Note: the PDK is modified. The flow below ran on ASAP7 with modified .lib files, in which the cells' delays, pin capacitances and power were randomly rescaled. The results are therefore not those of the original ASAP7. The other PDK files (.lef, .gds, wire RC) are unchanged.

==> src/rtl/key_debounce_pkg.sv <==
// Shared constants and helpers for the key/switch conditioning block.
// Holds synchroniser depth, default parameter values and counter sizing.
package key_debounce_pkg;

    // Number of flops in every per-channel input synchroniser.
    localparam int SYNC_DEPTH = 2;

    // Default parameter values.
    localparam int DEF_SYSCLK_FREQ  = 1000;
    localparam int DEF_CHANNELS     = 14;
    localparam int DEF_DEBOUNCE_MS  = 10;
    localparam int DEF_RPT_DELAY_MS = 500;
    localparam int DEF_RPT_RATE_MS  = 100;

    // Clock cycles per millisecond; sysclk_frequency is in 100 kHz units.
    function automatic int ms_ticks(input int sysclk_frequency);
        return sysclk_frequency * 100;
    endfunction

    // Bits needed for a counter that must hold max_val.
    function automatic int cnt_width(input int max_val);
        return (max_val < 1) ? 1 : $clog2(max_val + 1);
    endfunction

endpackage

==> src/rtl/key_debounce_channel.sv <==
// One input channel: synchroniser, polarity fix, ms debounce counter and
// level/pressed/released registers.
// Ports: clk, reset (async, active-high), raw_i (pin), tick_i (1 ms strobe),
//        level_o, pressed_o, released_o.
// Optional auto-repeat when KEY_DEBOUNCE_AUTOREPEAT_EN is defined.
module debounce_channel
    import key_debounce_pkg::*;
#(
    parameter int   DEBOUNCE_MS = DEF_DEBOUNCE_MS,
    parameter logic INV         = 1'b0
`ifdef KEY_DEBOUNCE_AUTOREPEAT_EN
    ,
    parameter int   REPEAT_DELAY_MS = DEF_RPT_DELAY_MS,
    parameter int   REPEAT_RATE_MS  = DEF_RPT_RATE_MS
`endif
) (
    input  logic clk,
    input  logic reset,
    input  logic raw_i,
    input  logic tick_i,
    output logic level_o,
    output logic pressed_o,
    output logic released_o
);

    localparam int               CNT_W   = cnt_width(DEBOUNCE_MS);
    localparam logic [CNT_W-1:0] CNT_MAX = CNT_W'(DEBOUNCE_MS);

    logic [SYNC_DEPTH-1:0] sync_q, sync_d;
    logic [CNT_W-1:0]      cnt_q, cnt_d;
    logic                  level_q, level_d;
    logic                  pressed_q, pressed_d;
    logic                  released_q, released_d;
    logic                  s;
    logic                  acc_press, acc_release;

    assign s = sync_q[SYNC_DEPTH-1] ^ INV;

    // The counter only advances on ticks, and acceptance happens on the tick
    // after it reached DEBOUNCE_MS, so the input has been stable for a full
    // DEBOUNCE_MS ms (plus up to one partial ms) when level moves.
    always_comb begin
        sync_d      = {sync_q[SYNC_DEPTH-2:0], raw_i};
        cnt_d       = cnt_q;
        level_d     = level_q;
        acc_press   = 1'b0;
        acc_release = 1'b0;
        if (s == level_q) begin
            cnt_d = '0;
        end else if (tick_i) begin
            if (cnt_q == CNT_MAX) begin
                level_d     = s;
                cnt_d       = '0;
                acc_press   = s;
                acc_release = ~s;
            end else begin
                cnt_d = cnt_q + 1'b1;
            end
        end
    end

`ifdef KEY_DEBOUNCE_AUTOREPEAT_EN
    localparam int RPT_MAX_I = REPEAT_DELAY_MS + REPEAT_RATE_MS;
    localparam int RPT_W     = cnt_width(RPT_MAX_I);
    localparam logic [RPT_W-1:0] RPT_MAX   = RPT_W'(RPT_MAX_I);
    localparam logic [RPT_W-1:0] RPT_DELAY = RPT_W'(REPEAT_DELAY_MS);

    logic [RPT_W-1:0] rpt_q, rpt_d, rpt_nxt;
    logic             rpt_hit;

    // Counts ms while the key stays held; folds back to the delay value
    // after each rate period so it never needs to grow past RPT_MAX.
    always_comb begin
        rpt_d   = rpt_q;
        rpt_hit = 1'b0;
        rpt_nxt = rpt_q + 1'b1;
        if (!level_d) begin
            rpt_d = '0;
        end else if (level_q && tick_i) begin
            if (rpt_nxt == RPT_MAX) begin
                rpt_d   = RPT_DELAY;
                rpt_hit = 1'b1;
            end else begin
                rpt_d   = rpt_nxt;
                rpt_hit = (rpt_nxt == RPT_DELAY);
            end
        end
    end

    always_ff @(posedge clk or posedge reset) begin
        if (reset) begin
            rpt_q <= '0;
        end else begin
            rpt_q <= rpt_d;
        end
    end

    assign pressed_d = acc_press | rpt_hit;
`else
    assign pressed_d = acc_press;
`endif

    assign released_d = acc_release;

    always_ff @(posedge clk or posedge reset) begin
        if (reset) begin
            sync_q     <= {SYNC_DEPTH{INV}};
            cnt_q      <= '0;
            level_q    <= 1'b0;
            pressed_q  <= 1'b0;
            released_q <= 1'b0;
        end else begin
            sync_q     <= sync_d;
            cnt_q      <= cnt_d;
            level_q    <= level_d;
            pressed_q  <= pressed_d;
            released_q <= released_d;
        end
    end

    assign level_o    = level_q;
    assign pressed_o  = pressed_q;
    assign released_o = released_q;

endmodule

==> src/rtl/key_debounce.sv <==
// Board input conditioner: shared 1 ms prescaler plus one debounce_channel
// per raw input.
// Ports: clk, reset (async, active-high), raw[channels] pins in;
//        level/pressed/released[channels] out, tick_1ms strobe out.
// Macro KEY_DEBOUNCE_AUTOREPEAT_EN adds auto-repeat pressed pulses.
module key_debounce
    import key_debounce_pkg::*;
#(
    parameter int                  sysclk_frequency = DEF_SYSCLK_FREQ,
    parameter int                  channels         = DEF_CHANNELS,
    parameter logic [channels-1:0] inv_mask         = channels'(14'h000F),
    parameter int                  debounce_ms      = DEF_DEBOUNCE_MS
`ifdef KEY_DEBOUNCE_AUTOREPEAT_EN
    ,
    parameter int                  repeat_delay_ms  = DEF_RPT_DELAY_MS,
    parameter int                  repeat_rate_ms   = DEF_RPT_RATE_MS
`endif
) (
    input  logic                clk,
    input  logic                reset,
    input  logic [channels-1:0] raw,
    output logic [channels-1:0] level,
    output logic [channels-1:0] pressed,
    output logic [channels-1:0] released,
    output logic                tick_1ms
);

    localparam int               PRE_CYC = ms_ticks(sysclk_frequency);
    localparam int               PRE_W   = cnt_width(PRE_CYC - 1);
    localparam logic [PRE_W-1:0] PRE_MAX = PRE_W'(PRE_CYC - 1);

    logic [PRE_W-1:0] pre_q, pre_d;

    assign tick_1ms = (pre_q == PRE_MAX);

    always_comb begin
        pre_d = pre_q + 1'b1;
        if (tick_1ms) begin
            pre_d = '0;
        end
    end

    always_ff @(posedge clk or posedge reset) begin
        if (reset) begin
            pre_q <= '0;
        end else begin
            pre_q <= pre_d;
        end
    end

    for (genvar i = 0; i < channels; i++) begin : g_ch
        debounce_channel #(
            .DEBOUNCE_MS     (debounce_ms),
            .INV             (inv_mask[i])
`ifdef KEY_DEBOUNCE_AUTOREPEAT_EN
            ,
            .REPEAT_DELAY_MS (repeat_delay_ms),
            .REPEAT_RATE_MS  (repeat_rate_ms)
`endif
        ) u_ch (
            .clk        (clk),
            .reset      (reset),
            .raw_i      (raw[i]),
            .tick_i     (tick_1ms),
            .level_o    (level[i]),
            .pressed_o  (pressed[i]),
            .released_o (released[i])
        );
    end

endmodule

==> config.mk <==
export PLATFORM = asap7
export DESIGN_NAME = key_debounce
export DESIGN_NICKNAME = d
export VERILOG_FILES = /design/src/rtl/key_debounce_pkg.sv /design/src/rtl/key_debounce_channel.sv /design/src/rtl/key_debounce.sv
export SDC_FILE = /design/constraint.sdc
export NUM_CORES = 1
export LEC_CHECK = 0
export ABC_AREA = 1
export BC_NLDM_LIB_FILES = /design/modified/asap7sc7p5t_AO_RVT_FF_nldm_211120.lib /design/modified/asap7sc7p5t_INVBUF_RVT_FF_nldm_220122.lib /design/modified/asap7sc7p5t_OA_RVT_FF_nldm_211120.lib /design/modified/asap7sc7p5t_SIMPLE_RVT_FF_nldm_211120.lib /design/modified/asap7sc7p5t_SEQ_RVT_FF_nldm_220123.lib
export BUFFER_PORTS_ARGS = -buffer_cell BUFx2_ASAP7_75t_R
export CORE_ASPECT_RATIO = 2
export CORE_MARGIN = 2.5
export CORE_UTILIZATION = 65
export CORNER = BC
export CTS_CLUSTER_DIAMETER = 5
export DETAILED_ROUTE_END_ITERATION = 8
export PLACE_DENSITY = 0.95
export SYNTH_ARGS = -nofsm -noshare
export SYNTH_HDL_FRONTEND = slang
export SYNTH_SLANG_ARGS = --single-unit
==> constraint.sdc <==
# times in ps, capacitances in fF
create_clock -name clk -period 550 [get_ports clk]
set_clock_uncertainty 20 [all_clocks]
set_input_delay 27.5 -clock clk [delete_from_list [all_inputs] [get_ports clk]]
set_output_delay 27.5 -clock clk [all_outputs]
set_load 1 [all_outputs]
==> asap7_excerpts/config.mk <==
# Excerpt of asap7/config.mk
# A value set with ?= is a default, which the design's own settings replace.
export DONT_USE_CELLS          = *x1p*_ASAP7* *xp*_ASAP7*
export DONT_USE_CELLS          += SDF* ICG*
export MIN_ROUTING_LAYER       ?= M2
export MIN_CLK_ROUTING_LAYER   ?= M4
export MAX_ROUTING_LAYER       ?= M7
==> asap7_excerpts/tech.lef <==
# Excerpt of asap7/lef/asap7_tech_1x_201209.lef
LAYER M1
  TYPE ROUTING ;
  DIRECTION VERTICAL ;
  PITCH 0.036 ;
  WIDTH 0.018 ;
END M1
LAYER M2
  TYPE ROUTING ;
  DIRECTION HORIZONTAL ;
  WIDTH 0.018 ;
  PITCH 0.045 0.036 ;
END M2
LAYER M3
  TYPE ROUTING ;
  DIRECTION VERTICAL ;
  PITCH 0.036 ;
  WIDTH 0.018 ;
END M3
LAYER M4
  TYPE ROUTING ;
  DIRECTION HORIZONTAL ;
  PITCH 0.048 ;
  WIDTH 0.024 ;
END M4
LAYER M5
  TYPE ROUTING ;
  DIRECTION VERTICAL ;
  PITCH 0.048 ;
  WIDTH 0.024 ;
END M5
LAYER M6
  TYPE ROUTING ;
  DIRECTION HORIZONTAL ;
  PITCH 0.064 ;
  WIDTH 0.032 ;
END M6
LAYER M7
  TYPE ROUTING ;
  DIRECTION VERTICAL ;
  PITCH 0.064 ;
  WIDTH 0.032 ;
  TYPE ROUTING ;
  DIRECTION VERTICAL ;
END M7
# Excerpt of asap7/lef/asap7sc7p5t_28_R_1x_220121a.lef
SITE asap7sc7p5t
  CLASS CORE ;
  SIZE 0.054 BY 0.270 ;
END asap7sc7p5t
==> asap7_excerpts/setRC.tcl <==
# Excerpt of asap7/setRC.tcl
# Resistance in kohm and capacitance in fF, per um of wire. Final timing uses extracted values instead.
set_layer_rc -layer M2 -resistance 4.62311E-02 -capacitance 1.84542E-01
set_layer_rc -layer M3 -resistance 3.63251E-02 -capacitance 1.53955E-01
set_layer_rc -layer M4 -resistance 2.03083E-02 -capacitance 1.89434E-01
set_layer_rc -layer M5 -resistance 1.93005E-02 -capacitance 1.71593E-01
set_layer_rc -layer M6 -resistance 1.18619E-02 -capacitance 1.76146E-01
set_layer_rc -layer M7 -resistance 1.25311E-02 -capacitance 1.47030E-01
set_wire_rc -signal -resistance 3.23151E-02 -capacitance 1.73323E-01
set_wire_rc -clock -resistance 5.13971E-02 -capacitance 1.44549E-01
==> asap7_excerpts/modified/cells.lib <==
/* modified .lib: these are not the original PDK's values */
/* Excerpt of the modified library that the flow read. Cells: for some kinds of gate, the type with
   the most total area after synthesis (run 1). Some cells of the worst setup path after layout (run
   1) are included. Some of that path's arcs have their delay table, with only the index points near
   the path's slews and loads. Further tables are examples, with their first few index points only.
   All files have the units and conditions of the first. Everything else is left out. */
/* /design/modified/asap7sc7p5t_AO_RVT_FF_nldm_211120.lib (modified) */
library (asap7sc7p5t_AO_RVT_FF_nldm_211120) {
  delay_model : table_lookup;
  capacitive_load_unit (1,ff);
  leakage_power_unit : "1pW";
  time_unit : "1ps";
  voltage_unit : "1V";
  nom_voltage : 0.77;
  lu_table_template (delay_template_7x7_x1) {
    variable_1 : input_net_transition;
    variable_2 : total_output_net_capacitance;
  }
  cell (AOI21x1_ASAP7_75t_R) {
    area : 0.11664;
    leakage_power () {
      value : 107.454;
    }
    pin (Y) {
      direction : output;
      function : "(!A1 * !B) + (!A2 * !B)";
      timing () {
        related_pin : "A1";
        timing_sense : negative_unate;
        timing_type : combinational;
        cell_rise (delay_template_7x7_x1) {
          index_1 ("5, 10, 20");
          index_2 ("0.36, 0.72");
          values ( \
            "4.35674, 5.11319", \
            "5.0431, 5.88403", \
            "5.98214, 6.95044" \
          );
        }
      }
    }
    pin (A1) {
      direction : input;
      capacitance : 1.58693;
    }
    pin (A2) {
      direction : input;
      capacitance : 1.39491;
    }
    pin (B) {
      direction : input;
      capacitance : 1.58927;
    }
  }
}
/* /design/modified/asap7sc7p5t_INVBUF_RVT_FF_nldm_220122.lib (modified) */
library (asap7sc7p5t_INVBUF_RVT_FF_nldm_211120) {
  lu_table_template (delay_template_7x7_x1) {
    variable_1 : input_net_transition;
    variable_2 : total_output_net_capacitance;
  }
  cell (BUFx2_ASAP7_75t_R) {
    area : 0.0729;
    leakage_power () {
      value : 197.441;
    }
    pin (Y) {
      direction : output;
      function : "A";
      timing () {
        related_pin : "A";
        timing_sense : positive_unate;
        timing_type : combinational;
        cell_rise (delay_template_7x7_x1) {
          index_1 ("80, 160");
          index_2 ("1.44, 2.88");
          values ( \
            "16.1305, 17.7039", \
            "19.9539, 21.6707" \
          );
        }
      }
    }
    pin (A) {
      direction : input;
      capacitance : 0.605894;
    }
  }
  cell (INVx1_ASAP7_75t_R) {
    area : 0.04374;
    leakage_power () {
      value : 74.3649;
    }
    pin (Y) {
      direction : output;
      function : "!A";
      timing () {
        related_pin : "A";
        timing_sense : negative_unate;
        timing_type : combinational;
        cell_rise (delay_template_7x7_x1) {
          index_1 ("5, 10");
          index_2 ("0.72, 1.44");
          values ( \
            "4.53029, 6.25288", \
            "5.8195, 7.71972" \
          );
        }
      }
    }
    pin (A) {
      direction : input;
      capacitance : 0.936691;
    }
  }
}
/* /design/modified/asap7sc7p5t_OA_RVT_FF_nldm_211120.lib (modified) */
library (asap7sc7p5t_OA_RVT_FF_nldm_211120) {
  lu_table_template (delay_template_7x7_x1) {
    variable_1 : input_net_transition;
    variable_2 : total_output_net_capacitance;
  }
  power_lut_template (power_template_7x7_x1) {
    variable_1 : input_transition_time;
    variable_2 : total_output_net_capacitance;
  }
  cell (OAI21x1_ASAP7_75t_R) {
    area : 0.11664;
    leakage_power () {
      value : 201.464;
    }
    pin (Y) {
      direction : output;
      function : "(!A1 * !A2) + (!B)";
      timing () {
        related_pin : "A1";
        timing_sense : negative_unate;
        timing_type : combinational;
        cell_rise (delay_template_7x7_x1) {
          index_1 ("5, 10, 20");
          index_2 ("0.72, 1.44");
          values ( \
            "3.81205, 4.77002", \
            "4.56476, 5.5077", \
            "5.82095, 6.98725" \
          );
        }
      }
      internal_power () {
        related_pin : "B";
        when : "(!A1 * A2)";
        rise_power (power_template_7x7_x1) {
          index_1 ("5, 10, 20");
          index_2 ("0.72, 1.44, 2.88");
          values ( \
            "0.291415, 0.29705, 0.304887", \
            "0.284664, 0.288064, 0.295249", \
            "0.284745, 0.287325, 0.290014" \
          );
        }
      }
    }
    pin (A1) {
      direction : input;
      capacitance : 1.46227;
    }
    pin (A2) {
      direction : input;
      capacitance : 1.27313;
    }
    pin (B) {
      direction : input;
      capacitance : 1.62709;
    }
  }
}
/* /design/modified/asap7sc7p5t_SIMPLE_RVT_FF_nldm_211120.lib (modified) */
library (asap7sc7p5t_SIMPLE_RVT_FF_nldm_250407) {
  lu_table_template (delay_template_7x7) {
    variable_1 : input_net_transition;
    variable_2 : total_output_net_capacitance;
  }
  power_lut_template (power_template_7x7) {
    variable_1 : input_transition_time;
    variable_2 : total_output_net_capacitance;
  }
  cell (AND2x2_ASAP7_75t_R) {
    area : 0.08748;
    pin (Y) {
      direction : output;
      function : "(A * B)";
      timing () {
        related_pin : "B";
        timing_sense : positive_unate;
        timing_type : combinational;
        cell_rise (delay_template_7x7) {
          index_1 ("40, 80, 160");
          index_2 ("1.44, 2.88");
          values ( \
            "11.544, 12.8698", \
            "13.9292, 15.2794", \
            "16.7792, 18.243" \
          );
        }
      }
    }
    pin (A) {
      direction : input;
      capacitance : 0.554216;
    }
    pin (B) {
      direction : input;
      capacitance : 0.565471;
    }
  }
  cell (AND3x1_ASAP7_75t_R) {
    area : 0.08748;
    cell_leakage_power : 66.4168;
    leakage_power () {
      value : 66.4168;
    }
    pin (Y) {
      direction : output;
      function : "(A * B * C)";
      timing () {
        related_pin : "A";
        timing_sense : positive_unate;
        timing_type : combinational;
        cell_rise (delay_template_7x7) {
          index_1 ("5, 10");
          index_2 ("0.72, 1.44, 2.88");
          values ( \
            "8.33789, 9.69301, 12.007", \
            "9.0026, 10.3502, 12.6605" \
          );
        }
      }
    }
    pin (A) {
      direction : input;
      capacitance : 0.640256;
    }
    pin (B) {
      direction : input;
      capacitance : 0.600198;
    }
    pin (C) {
      direction : input;
      capacitance : 0.632509;
    }
  }
  cell (AND4x1_ASAP7_75t_R) {
    area : 0.10206;
    pin (Y) {
      direction : output;
      function : "(A * B * C * D)";
      timing () {
        related_pin : "C";
        timing_sense : positive_unate;
        timing_type : combinational;
        cell_rise (delay_template_7x7) {
          index_1 ("5, 10");
          index_2 ("11.52, 23.04, 46.08");
          values ( \
            "27.5007, 43.2605, 74.6725", \
            "27.8884, 43.6573, 75.0646" \
          );
        }
      }
    }
    pin (A) {
      direction : input;
      capacitance : 0.644438;
    }
    pin (B) {
      direction : input;
      capacitance : 0.601582;
    }
    pin (C) {
      direction : input;
      capacitance : 0.599869;
    }
    pin (D) {
      direction : input;
      capacitance : 0.617455;
    }
  }
  cell (NAND3x1_ASAP7_75t_R) {
    area : 0.16038;
    cell_leakage_power : 139.729;
    leakage_power () {
      value : 139.729;
    }
    pin (Y) {
      direction : output;
      function : "(!A) + (!B) + (!C)";
      timing () {
        related_pin : "A";
        timing_sense : negative_unate;
        timing_type : combinational;
        cell_rise (delay_template_7x7) {
          index_1 ("5, 10");
          index_2 ("0.72, 1.44");
          values ( \
            "4.91943, 6.40785", \
            "6.023, 7.47567" \
          );
        }
      }
    }
    pin (A) {
      direction : input;
      capacitance : 1.98895;
    }
    pin (B) {
      direction : input;
      capacitance : 1.93474;
    }
    pin (C) {
      direction : input;
      capacitance : 1.86677;
    }
  }
  cell (NOR2x1_ASAP7_75t_R) {
    area : 0.08748;
    cell_leakage_power : 52.7538;
    leakage_power () {
      value : 52.7538;
    }
    pin (Y) {
      direction : output;
      function : "(!A * !B)";
      timing () {
        related_pin : "A";
        timing_sense : negative_unate;
        timing_type : combinational;
        cell_rise (delay_template_7x7) {
          index_1 ("5, 10, 20");
          index_2 ("0.72, 1.44, 2.88");
          values ( \
            "3.43221, 4.3878, 6.2568", \
            "4.04871, 5.0348, 6.91315", \
            "4.84297, 6.01865, 8.1058" \
          );
        }
      }
      internal_power () {
        related_pin : "B";
        rise_power (power_template_7x7) {
          index_1 ("5, 10, 20");
          index_2 ("0.72, 1.44, 2.88");
          values ( \
            "0.49536, 0.506808, 0.516015", \
            "0.482633, 0.492126, 0.504637", \
            "0.480383, 0.4852, 0.493179" \
          );
        }
      }
    }
    pin (A) {
      direction : input;
      capacitance : 1.26375;
    }
    pin (B) {
      direction : input;
      capacitance : 1.28086;
    }
  }
  cell (TIEHIx1_ASAP7_75t_R) {
    area : 0.04374;
    cell_leakage_power : 1.03782;
    leakage_power () {
      value : 1.03782;
    }
    pin (H) {
      direction : output;
      function : "1";
    }
  }
  cell (XOR2x2_ASAP7_75t_R) {
    area : 0.16038;
    cell_leakage_power : 296.514;
    leakage_power () {
      value : 296.514;
    }
    pin (Y) {
      direction : output;
      function : "(A * !B) + (!A * B)";
      timing () {
        related_pin : "A";
        timing_sense : non_unate;
        timing_type : combinational;
        cell_rise (delay_template_7x7) {
          index_1 ("5, 10, 20");
          index_2 ("1.44, 2.88");
          values ( \
            "14.0825, 15.6586", \
            "14.9771, 16.5557", \
            "16.5328, 18.1127" \
          );
        }
      }
    }
    pin (A) {
      direction : input;
      capacitance : 1.27466;
    }
    pin (B) {
      direction : input;
      capacitance : 1.38463;
    }
  }
}
/* /design/modified/asap7sc7p5t_SEQ_RVT_FF_nldm_220123.lib (modified) */
library (asap7sc7p5t_SEQ_RVT_FF_nldm_220123) {
  lu_table_template (delay_template_7x7) {
    variable_1 : input_net_transition;
    variable_2 : total_output_net_capacitance;
  }
  power_lut_template (passive_power_template_7x1) {
    variable_1 : input_transition_time;
  }
  cell (DFFASRHQNx1_ASAP7_75t_R) {
    area : 0.37908;
    leakage_power () {
      value : 284.1;
    }
    pin (QN) {
      direction : output;
      function : "IQN";
      timing () {
        related_pin : "CLK";
        timing_sense : non_unate;
        timing_type : rising_edge;
        cell_rise (delay_template_7x7) {
          index_1 ("5, 10");
          index_2 ("2.88, 5.76, 11.52");
          values ( \
            "37.0443, 44.7867, 57.9571", \
            "38.2667, 46.0075, 59.2075" \
          );
        }
      }
    }
    pin (CLK) {
      direction : input;
      capacitance : 0.553467;
      internal_power () {
        when : "(!D * !RESETN * !SETN * !QN)";
        rise_power (passive_power_template_7x1) {
          index_1 ("5, 10, 20");
          values ( \
            "0.197355, 0.194499, 0.191733" \
          );
        }
      }
    }
    pin (D) {
      direction : input;
      capacitance : 0.685772;
    }
    pin (RESETN) {
      direction : input;
      capacitance : 0.8832;
    }
    pin (SETN) {
      direction : input;
      capacitance : 1.28091;
    }
    ff (IQN,IQNN) {
      clear : "!SETN";
      clocked_on : "CLK";
      next_state : "!D";
      preset : "!RESETN";
    }
  }
}
# results with the modified .lib
Word level (Yosys, flattened, before mapping)

Index checks and enable logic that the tools add are counted.

Bits in registers: 143
Output and inout bits: 43
Logic and storage cells: 298

Add/subtract/negate cells: 15
Eq/ne operators: 29
Mux-type cells: 127
Bitwise operators: 28
Reductions and logical operators: 28

Operators with widths:

| operator                | number |
|---|---|
| $mux W4                 | 42 |
| $mux W1                 | 84 |
| $add A4 B1 Y4 const B   | 14 |
| $eq A4 B4 Y1 const B    | 14 |
| $reduce_and A3 Y1       | 14 |
| $not A1 Y1              | 28 |
| $reduce_bool A2 Y1      | 14 |
| $add A17 B1 Y17 const B | 1 |
| $eq A17 B17 Y1 const B  | 1 |
| $mux W17                | 1 |
| $eq A1 B1 Y1            | 14 |

Longest topological paths before layout

Gate-level depths: netlist (run 1).

Depth after elaboration: 4
Gate-level depth with buffers: 8

Hierarchy

A second synthesis (run 1) with hierarchy kept.

Cell total of the unflattened synthesis: 909
Area total of the unflattened synthesis: 128.668 µm²

By module, submodules not included:

| module                               | instances | cells an instance | area each (µm²) | sequential area each (µm²) |
|---|---|---|---|---|
| debounce_channel (g_ch[10].u_ch ...) | 10        | 57                | 7.990           | 3.412 |
| debounce_channel (g_ch[0].u_ch ...)  | 4         | 58                | 8.092           | 3.412 |
| key_debounce                         | 1         | 107               | 16.402          | 6.444 |

Worst setup path before layout (run 1)

No wires, ideal clock.

Path kind: register to register
Start: register pre_q[14]
End: register g_ch[11].u_ch.cnt_q[0]
Setup time: 11.5 ps
Arrival: 112.4 ps
Data required time: 518.5 ps
Setup slack: 406.1 ps
Stages on the path, launching flop included: 9
Path buffers: 1
Cell sequence: DFFASRHQNx1 -> INVx2 -> NOR2x1 -> AND2x2 -> NAND2x2 -> BUFx6f -> OAI21x1 -> AND2x2 -> NOR2x1

Cells in the longest elaborated chain, start to end: 2

Ends and longest elaborated chain:

| what                         | RTL line                    | text |
|---|---|---|
| start, declared              | key_debounce.sv:32          | `logic [PRE_W-1:0] pre_q, pre_d;` |
| start signal, assigned       | key_debounce.sv:47          | `pre_q <= pre_d;` |
| $eq A17 B17 Y1               | key_debounce.sv:34          | `assign tick_1ms = (pre_q == PRE_MAX);` |
| $reduce_bool A2 Y1 (no line) | --                          |  |
| end signal, assigned         | key_debounce_channel.sv:114 | `cnt_q <= cnt_d;` |
| end, declared                | key_debounce_channel.sv:30  | `logic [CNT_W-1:0] cnt_q, cnt_d;` |

Every way passes these cells.
A chain may end at the register's enable or synchronous reset.

Final worst setup path (run 1)

Start: register pre_q[12]
End: output tick_1ms

Cells in the longest elaborated chain, start to end: 1

Ends and longest elaborated chain:

| what           | RTL line           | text |
|---|---|---|
| $eq A17 B17 Y1 | key_debounce.sv:34 |  |
| end, declared  | key_debounce.sv:25 | `output logic tick_1ms` |

Every way passes these cells.

Cells and area after synthesis (run 1), for the excerpt's cell types

Instances and area:

| cell type        | number | area (µm²) |
|---|---|---|
| DFFASRHQNx1      | 143    | 54.208 |
| NOR2x1           | 144    | 12.597 |
| OAI21x1          | 106    | 12.364 |
| AND3x1           | 98     | 8.573 |
| XOR2x2           | 39     | 6.255 |
| AND2x2           | 67     | 5.861 |
| INVx1            | 127    | 5.555 |
| NAND3x1          | 21     | 3.368 |
| BUFx2            | 46     | 3.353 |
| AOI21x1          | 9      | 1.050 |
| AND4x1           | 4      | 0.408 |
| TIEHIx1          | 1      | 0.044 |
| other types (13) | 71     | 7.436 |
| total            | 876    | 121.072 |

Cell delays on the worst setup path of the routed design (run 1)

With extracted wires. A load is pins plus wire; the timer also models wire resistance, so a delay can differ from the table's value at that load.

Path kind: register to output
Clock arrival at the launching flip-flop: 39.1 ps

Arc by arc:

| cell type   | timing arc | edge in and out | input wire delay (ps) | slew at the input (ps) | fanout | output load (fF) | cell delay (ps) | output arrival (ps) |
|---|---|---|---|---|---|---|---|---|
| DFFASRHQNx1 | CLK->QN    | rise->rise      | 0.0                   | 8.3                    | 6      | 7.77             | 49.9            | 89.0 |
| AND2x2      | B->Y       | rise->rise      | 0.6                   | 45.7                   | 1      | 0.68             | 11.2            | 100.8 |
| AND3x1      | A->Y       | rise->rise      | 0.0                   | 3.7                    | 1      | 1.09             | 8.8             | 109.6 |
| AND4x1      | C->Y       | rise->rise      | 0.2                   | 5.9                    | 29     | 26.93            | 44.6            | 154.3 |
| BUFx2       | A->Y       | rise->rise      | 4.1                   | 93.5                   | 1      | 1.35             | 16.6            | 175.1 |

Arrival: 175.3 ps
Data required time: 502.5 ps
Setup slack: 327.2 ps

# results with the modified .lib
==> out/metrics.cfg, run 1 <==
[status]
status = complete, but fails checks
violations = negative hold slack

[timing]
final_hold_viol_count = 4
grt_setup_unrepaired = false
min_period_over_period_pct = 40.5
fin_crit_ps = 223
tightestPinTransition_ps = 258
slew_viol_final = 0
slew_headroom_pct = 19.3
tns_ps = 0
hold_slack_ps = -10.6
timing.fmax_mhz = 4490
setup_viol = 0

[finish]
layout_common_cells = 144 x NOR2x1, 143 x DFFASRHQNx1, 143 x TIEHIx1
stdcell_count = 1268
area_delta_synth_final_pct = 17.7
drive_above_1_share_pct = 26.0
layout_commonest_cell = NOR2x1
n_fill_cell = 779
final_nets = 1131
num_antenna_cells = 0

[detailed_routing]
first_iter_violations = 185
drc = 0
wl_per_cell_um = 1.71
wl_m2_um = 660
m3RoutedLength_um = 1270
dr.pass1.iters = 4
wl_m4_um = 174
wirelength_um = 2170
vias = 7885
final_antenna_net_count = 0
viasPerCell = 6.22

[setup_path]
reg2reg_from = pre_q[14]$_DFF_PP0_
crit_required_ps = 502
start_kind = flip-flop
critPathArrivalTime_ps = 175
endpoint_kind = output port
path_class = reg -> out
crit_start = pre_q[12]$_DFF_PP0_
critPathMaxFanout = 29

[yosys]
synth_adder_area_share_pct = 0
synthArstFlopShare_pct = 100
seq_area_frac_synth_pct = 44.8
synth-seq-cells = 143
yosysWarnings = 1
dominantRegCellSynth = DFFASRHQNx1
synth_cells = 876
yosys.area_share.simple_pct = 29.2
synth_compound_area_share_pct = 12.0
yosys.area.top_type = DFFASRHQNx1
synthDistinctLibCells = 25
synth_top_cell_area_share_pct = 44.8
synth_comb_area_leader = simple AND/OR/NAND/NOR gates
synth_area_leaders = DFFASRHQNx1 45%, NOR2x1 10%, OAI21x1 10%, AND3x1 7.1%, XOR2x2 5.2%
synth_area_um2 = 121
syn_area_per_cell_um2 = 0.138
synthXorXnorAreaFrac_pct = 5.43

[pwr]
peakVddDrop_v = 0.00205
cellPowerDensity_nw_per_um2 = 3940
p_leak_nw = 114

[clock_network]
path_clk_slew_ps = 8
cts_inserted_buffers = 17
htreeDepth = 4
cts_hold_buf = 77
cts_tree = done
cts.repair.resized = 0
cts-root-buf = BUFx4
cts_setup_buffers = 0
clock-sinks = 143
clock_latency_ps = 40
clockBufferDepth = 2

[floorplanning]
dieArea_um2 = 356
die_h_um = 24.3
rows = 70
dieWidth_um = 14.7
pin_count = 59
coreArea_um2 = 182
start_util_pct = 66.6

[job]
cap_violations = 0

[worst_hold_path]
holdCritPathClass = in -> async

[placed_design]
dp.final_hpwl_um = 1500
finalWeightedCongestion = 0.546
dp.cells = 1157
portBuffers = 58

[grt]
grt_max_degree = 80
grt_pass1_wl_um = 3610
grt-ovfl-total = 0
grt.total_usage_pct = 7.64
grt_pass1_vias = 7751

## metal layers
layer	track usage [%]	vias to the layer above	part of all wire, %
M1	-	3045	-
M2	14.0	4374	30
M3	18.2	415	59
M4	2.22	51	8.0
M5	2.13	0	2.9
M6	0	0	0
M7	0	-	0
## cells in the mapped netlist, types with 3 or more instances
master,n
INVx1,127
AND2x2,67
NAND2x1,32
DFFASRHQNx1,143
NOR2x1,144
XOR2x2,39
BUFx2,46
OA21x2,8
AND4x1,4
BUFx3,10
NAND3x1,21
AND3x1,98
BUFx6f,3
AO21x1,3
OAI21x1,106
AOI21x1,9
NOR3x1,6
## final cells by class
type / instances / area [um^2] / area share (%)
inverters: 128 / 5.64 / 3.96
clock inverters: 9 / 0.525 / 0.368
flip-flops and latches: 143 / 54.2 / 38.0
tie cells: 143 / 6.25 / 4.39
repair buffers: 138 / 10.4 / 7.28
well taps: 140 / 4.08 / 2.86
multi-input cells: 544 / 56.4 / 39.6
clock buffers: 23 / 4.99 / 3.50
## worst paths after layout
kind | to | slack [ps] | cells past startpoint
max | tick_1ms | 327 | 4
min | g_ch[3].u_ch.level_o$_DFFE_PP0P_ | -11 | 3
max reg2reg | g_ch[0].u_ch.cnt_q[2]$_DFFE_PP0P_ | 338 | 7
min reg2reg | g_ch[10].u_ch.sync_q[1]$_DFF_PP0_ | 4 | 1
max in group asynchronous | g_ch[0].u_ch.sync_q[0]$_DFF_PP1_ | 377 | 4
min in group clk | g_ch[12].u_ch.sync_q[0]$_DFF_PP0_ | 2 | 6
## cell families after synthesis
family | count (synthesis)
flops | 143
buf+inv | 188
xor+xnor | 41
simple gates | 377
compound gates | 126
other cells | 1
## stage by stage
| step | setup WS, ps | power [mW] | utilization [%] | hold WS, ps | instance area, um^2 |
|---|---|---|---|---|---|
| after floorplan | 149 | 0.202 | - | -0.477 | 127 |
| after global placement | 352 | 0.208 | 72.1 | 5.79 | 131 |
| after detailed placement | 351 | 0.208 | 72.1 | 6.14 | 131 |
| after CTS | 327 | 0.563 | 78.2 | 0.510 | 142 |
| after global routing | 321 | 0.580 | 78.4 | 0.638 | 143 |
| final | 327 | 0.562 | 78.4 | -10.6 | 143 |
## worst max-delay path, cell delays in order (launching register included)
cell	delay, ps
DFFASRHQNx1	50
AND2x2	11
AND3x1	9
AND4x1	45
BUFx2	17
## flip-flops by register name (all words and copies together), names as in the netlist
name and flops:
g_ch.u_ch.sync_q 28, pre_q 17, g_ch.u_ch.cnt_q 56, g_ch.u_ch.pressed_o 14, g_ch.u_ch.level_o 14, g_ch.u_ch.released_o 14
## where the power goes
group	switching [mW]	internal [mW]	total, mW
Clock	0.167	0.178	0.345
Combinational	0.0477	0.0173	0.0650
Sequential	0.00663	0.145	0.152
No activity file was read; power rests on OpenSTA's default activity.
==> run 2: changes to the inputs <==
- CORE_UTILIZATION: 65 -> 55
- PLACE_DENSITY: 0.95 -> 0.9
- clock period: 550 -> 190 ps (I/O delays scaled with it)
# results with the modified .lib
==> run 2 against run 1 <==
Against the previous run:
- first-iteration DRC count is 42% lower
- via count is 1.7% higher
- flip-flop and latch count stayed put
- clock power grew to 3.0 times the previous value
- core utilization is 9.5 points lower
- highest routed layer unchanged
- critical path depth is 1 higher
- sequential share of layout area is 1.3 points lower
- combinational power grew to 3.2 times the previous value
- the run now ends clean
==> out/metrics.cfg, run 2 (synthesized netlist as in run 1, its figures left out) <==
[status]
status = complete, no violations

[setup_path]
critPathMaxFanout = 29  ; unchanged
cpMostUsedCell = AND4x1
cp_num_buf_inv = 3  ; +2
endpoint_kind = output port
crit_required_ps = 161  ; -342 ps
critPathArrivalTime_ps = 155  ; -21 ps
cp_cell_sequence = INVx1 -> AND4x1 -> AND4x1 -> BUFx4 -> BUFx2
cp_top_family = buffers and inverters
slowest_delay_ps = 41  ; -9 ps
start_kind = flip-flop
crit_slowest_cell = DFFASRHQNx1
path_class = reg -> out

[clock_network]
clock-sinks = 143  ; unchanged
clock_latency_ps = 40  ; about the same
path_clk_slew_ps = 8  ; about the same
cts-root-buf = BUFx4
cts_tree = done
clockBufferDepth = 2  ; unchanged
htreeDepth = 4  ; unchanged
cts_inserted_buffers = 17  ; unchanged

[detailed_routing]
drc = 0  ; unchanged
wl_m4_um = 187  ; +7.5%
first_iter_violations = 108  ; -42%
wl_m2_um = 688  ; +4.2%
m3RoutedLength_um = 1240  ; -2.4%
wirelength_um = 2160  ; -0.41%
viasPerCell = 5.99  ; -3.7%
vias = 8022  ; +1.7%
final_antenna_net_count = 0  ; unchanged
wl_per_cell_um = 1.61  ; -5.8%
dr.pass1.iters = 4  ; unchanged

[pwr]
cellPowerDensity_nw_per_um2 = 11300  ; +190%
p_leak_nw = 123  ; +7.4%
peakVddDrop_v = 0.0144  ; +600%

[timing]
slew_viol_final = 0  ; unchanged
timing.fmax_mhz = 5430
min_period_over_period_pct = 96.9
fin_crit_ps = 184
tightestPinTransition_ps = 56.9  ; -201 ps
setup_viol = 0  ; unchanged
slew_headroom_pct = 82.2  ; +63 points
final_hold_viol_count = 0  ; -4

[floorplanning]
coreArea_um2 = 214  ; +18%
dieWidth_um = 15.5  ; +5.7%
start_util_pct = 56.6  ; -10 points
pin_count = 59  ; unchanged
die_h_um = 26.0  ; +6.9%
dieArea_um2 = 402  ; +13%
rows = 76  ; +8.6%

[worst_hold_path]
holdCritPathClass = reg -> reg

[grt]
grt_pass1_vias = 7855  ; +1.3%
grt.total_usage_pct = 6.78  ; -0.86 points
grt_max_degree = 41  ; -49%
grt-ovfl-total = 0  ; unchanged
grt_pass1_wl_um = 3660  ; +1.3%

[finish]
drive_above_1_share_pct = 29.8  ; +3.8 points
layout_commonest_cell = BUFx2
largest_reg_flops = 56  ; unchanged
fin_util_pct = 69.0  ; -9.5 points
final_nets = 1191  ; +5.3%
reg_top3 = g_ch.u_ch.cnt_q: 56 flops, g_ch.u_ch.sync_q: 28 flops, pre_q: 17 flops
area_delta_synth_final_pct = 21.8
num_antenna_cells = 0  ; unchanged
design_area_um2 = 148  ; +3.5%
layout_common_cells = 177 x BUFx2, 144 x NOR2x1, 143 x DFFASRHQNx1, 143 x TIEHIx1, 125 x INVx1
regMostFlops = g_ch.u_ch.cnt_q

[job]
cap_violations = 0  ; unchanged

[placed_design]
finalWeightedCongestion = 0.552  ; +1.2%
post_dp_cell_area_um2 = 133  ; +1.4%
portBuffers = 58  ; unchanged
dp.final_hpwl_um = 1540  ; +2.5%

==> run 2: cell types whose count changed in the layout (fill, tap and decap cells not counted), sizes merged <==
| cell | previous run | this run |
|---|---|---|
| BUF | 161 | 220 |
| INV | 137 | 138 |
==> run 2: path summary, 6_finish.rpt <==
kind / start / end / slack (ps) / cells past startpoint
setup reg to reg: pre_q[14]$_DFF_PP0_ / g_ch[1].u_ch.cnt_q[1]$_DFFE_PP0P_ / 26 / 8
max in group asynchronous: reset / g_ch[3].u_ch.sync_q[1]$_DFF_PP1_ / 86 / 10
setup / recovery: pre_q[4]$_DFF_PP0_ / tick_1ms / 6 / 5
hold / removal: g_ch[3].u_ch.sync_q[0]$_DFF_PP1_ / g_ch[3].u_ch.sync_q[1]$_DFF_PP1_ / 4 / 1
min in group asynchronous: reset / g_ch[9].u_ch.cnt_q[3]$_DFFE_PP0P_ / 7 / 9
hold reg to reg: g_ch[3].u_ch.sync_q[0]$_DFF_PP1_ / g_ch[3].u_ch.sync_q[1]$_DFF_PP1_ / 4 / 1
==> run 2: layout make-up <==
cell class / instances / area, um^2
Clock buffer: 22 / 4.91
Timing Repair Buffer: 198 / 14.9
Sequential cell: 143 / 54.2
Tie cell: 143 / 6.25
Multi-Input combinational cell: 544 / 56.4
Tap cell: 152 / 4.43
Clock inverter: 10 / 0.700
Inverter: 128 / 5.66
Fill cell: 990 / 66.3
==> run 2: power by group <==
part	leakage [nW]	internal, mW	switching (mW)
sequential	22.3	0.420	0.0192
combinational	88.8	0.0617	0.143
clock	11.8	0.514	0.514
total	123	0.996	0.676
==> run 2: per-layer routing <==
metal	vias up	global-route usage, %	share of wire [%]
M6	0	0	0
M4	35	1.98	8.7
M1	3165	-	-
M5	0	1.75	2.0
M7	-	0	0
M2	4457	13.0	32
M3	365	15.8	57
==> run 2: through the flow <==
stage	cells	power [mW]	setup TNS (ps)	hold WS, ps	setup WS [ps]
floorplan	1018	0.583	0	-18.5	39.5
global placement	1185	0.604	0	-11.5	31.7
detailed placement	1185	0.606	0	-11.4	30.2
CTS	1336	1.68	0	0.382	0.652
global route	1340	1.73	-0.517	4.35	-0.517
finish	1340	1.67	0	3.68	5.97
==> run 2: what timing repair did <==
item | CTS | global route
hold buffers | 119 | 0
endpoints found under the setup margin | 0 | 1
gates resized for setup | 0 | 2
setup buffers | 0 | 4
endpoints found under the hold margin | 157 | 0
==> run 3: changes to the inputs <==
- PLACE_DENSITY: 0.9 -> 0.78
# results with the modified .lib
==> run 3 against run 2 <==
Against the previous run:
- non-clock buffer count fell by 3
- clock power down 22%
- first-iteration DRC count increased by 61%
- global-route usage fell by 0.10 points
- fmax rose by 1.4%
- core utilization down 0.79 points
- die area unchanged
==> out/metrics.cfg, run 3 (synthesized netlist as in run 1, its figures left out) <==
[status]
status = complete, no violations

[setup_path]
crit_start = pre_q[13]$_DFF_PP0_
cp_top_family = flip-flops
cp_cell_sequence = AND2x2 -> AND3x1 -> AND4x2 -> BUFx3 -> BUFx2
crit_path_end = tick_1ms
cp_num_buf_inv = 2  ; -1
slowest_delay_ps = 47  ; +6 ps
critPathMaxFanout = 10  ; -66%
rrSetupSlack_ps = 27  ; +2 ps
endpoint_kind = output port
reg2regPathDepth = 7  ; -1
critPathArrivalTime_ps = 152  ; -3 ps
crit_required_ps = 161  ; about the same
crit_slowest_cell = DFFASRHQNx1
reg2reg_from = pre_q[13]$_DFF_PP0_
r2r-end = g_ch[8].u_ch.cnt_q[0]$_DFFE_PP0P_
path_class = reg -> out
start_kind = flip-flop
worst-path-stages = 5  ; unchanged

[detailed_routing]
dr.pass1.iters = 4  ; unchanged
first_iter_violations = 174  ; +61%
wirelength_um = 2130  ; -1.5%
wl_m2_um = 711  ; +3.3%
wl_per_cell_um = 1.60  ; -0.86%
final_antenna_net_count = 0  ; unchanged
vias = 7827  ; -2.4%
drc = 0  ; unchanged
m3RoutedLength_um = 1230  ; -1.1%
viasPerCell = 5.88  ; -1.8%
wl_m4_um = 149  ; -20%

[finish]
regMostFlops = g_ch.u_ch.cnt_q
area_delta_synth_final_pct = 20.4
layout_common_cells = 183 x BUFx2, 144 x NOR2x1, 143 x DFFASRHQNx1, 143 x TIEHIx1, 125 x INVx1
stdcell_count = 1331  ; -0.67%
final_nets = 1188  ; -0.25%
multi_input_area_um2 = 56.4  ; about the same
drive_above_1_share_pct = 29.3  ; -0.45 points
layout_commonest_cell = BUFx2
largest_reg_flops = 56  ; unchanged
regArea_um2 = 54.2  ; unchanged
n_fill_cell = 1081  ; +9.2%
reg_top3 = g_ch.u_ch.cnt_q: 56 flops, g_ch.u_ch.sync_q: 28 flops, pre_q: 17 flops
num_antenna_cells = 0  ; unchanged

[placed_design]
dp.final_hpwl_um = 1550  ; +0.53%
dp.cells = 1184  ; -0.084%
finalWeightedCongestion = 0.534  ; -3.2%
portBuffers = 58  ; unchanged

[pwr]
p_sw_share_pct = 40.9  ; +0.49 points
cellPowerDensity_nw_per_um2 = 9930  ; -12%
internal_power_uw = 855  ; -14%
peakVddDrop_v = 0.00952  ; -34%
p_leak_nw = 119  ; -2.9%
pwr-share-clk_pct = 55.6  ; -5.9 points
p_comb_share_pct = 14.0  ; +1.7 points
seqPwrFrac_pct = 30.4  ; +4.1 points
power.switching_uw = 593  ; -12%

[floorplanning]
die_h_um = 26.0  ; unchanged
dieArea_um2 = 402  ; unchanged
rows = 76  ; unchanged
dieWidth_um = 15.5  ; unchanged
pin_count = 59  ; unchanged
coreArea_um2 = 214  ; unchanged
start_util_pct = 56.6  ; unchanged

[clock_network]
htreeDepth = 4  ; unchanged
clockBufferDepth = 2  ; unchanged
cts_inserted_buffers = 17  ; unchanged
clock-sinks = 143  ; unchanged
cts_tree = done
clock_latency_ps = 41  ; about the same
cts-root-buf = BUFx4
path_clk_slew_ps = 7  ; -2 ps

[timing]
slew_headroom_pct = 80.3  ; -1.9 points
slew_viol_final = 0  ; unchanged
fin_crit_ps = 181  ; -2.60 ps
timing.fmax_mhz = 5510  ; +1.4%
tightestPinTransition_ps = 63.0  ; +6.07 ps
final_hold_viol_count = 0  ; unchanged
setup_viol = 0  ; unchanged
grt_setup_unrepaired = false
tns_ps = 0  ; unchanged
min_period_over_period_pct = 95.5  ; -1.4 points

[grt]
grt_max_degree = 56  ; +37%
grt_pass1_vias = 7670  ; -2.4%
grt_pass1_wl_um = 3570  ; -2.4%
grt-ovfl-total = 0  ; unchanged
grt.total_usage_pct = 6.68  ; -0.10 points

[worst_hold_path]
hold_depth = 9  ; +8
min_from = raw[12]
holdCritPathClass = in -> reg

[job]
cap_violations = 0  ; unchanged

==> run 3: worst min-delay path by stage <==
stage / endpoint / slack [ps]
final: g_ch[12].u_ch.sync_q[0]$_DFF_PP0_ / 4
after detailed placement: g_ch[13].u_ch.sync_q[0]$_DFF_PP0_ / -11
after global placement: g_ch[4].u_ch.sync_q[0]$_DFF_PP0_ / -11
after global routing: g_ch[12].u_ch.sync_q[0]$_DFF_PP0_ / 3
after floorplan: g_ch[0].u_ch.sync_q[0]$_DFF_PP1_ / -18
after CTS: g_ch[4].u_ch.sync_q[0]$_DFF_PP0_ / 2
==> run 3: metal layers <==
layer | track usage, % | part of all wire (%)
M7 | 0 | 0
M2 | 12.6 | 33
M4 | 2.25 | 7.0
M5 | 1.62 | 1.9
M3 | 15.6 | 58
M6 | 0 | 0
==> run 3: final cells by class <==
type                    instances  share of cell area [%]
clock buffers                  23                    2.64
clock inverters                 3                   0.120
inverters                     128                    3.88
multi-input cells             544                    38.7
flip-flops and latches        143                    37.2
well taps                     152                    3.04
tie cells                     143                    4.29
repair buffers                195                    10.2
==> run 3: power by group through the flow <==
stage / clock network [mW] / logic [mW] / registers (mW)
6_report: 0.805 / 0.203 / 0.440
5_1_grt: 0.854 / 0.216 / 0.441
4_1_cts: 0.818 / 0.200 / 0.440
3_5_place_dp: 0 / 0.159 / 0.445
3_3_place_gp: 0 / 0.158 / 0.445
2_1_floorplan: 0 / 0.139 / 0.444
==> run 3: repair_timing <==
item / CTS / global route
setup buffers: 1 / 0
resized for setup: 2 / 0
setup endpoints to repair: 1 / 0
hold buffers: 120 / 0
endpoints found under the hold margin: 157 / 0
==> run 3: through the flow <==
stage                     worst slack (ps)  total power, mW  hold WS, ps  area (um^2)  utilization [%]
after floorplan                       39.5            0.583        -18.5          127                -
after global placement                33.9            0.603        -11.5          133             62.2
after detailed placement              32.1            0.604        -11.4          133             62.2
after CTS                             4.66             1.46         1.62          146             68.2
after global routing                 0.464             1.51         2.75          146             68.2
final                                 8.57             1.45         4.44          146             68.2
==> run 3: worst min-delay path, stage by stage <==
cell and delay, ps:
BUFx2 7, BUFx2 7, BUFx2 7, BUFx2 7, BUFx2 7, BUFx2 7
BUFx2 7, BUFx2 7, BUFx2 7
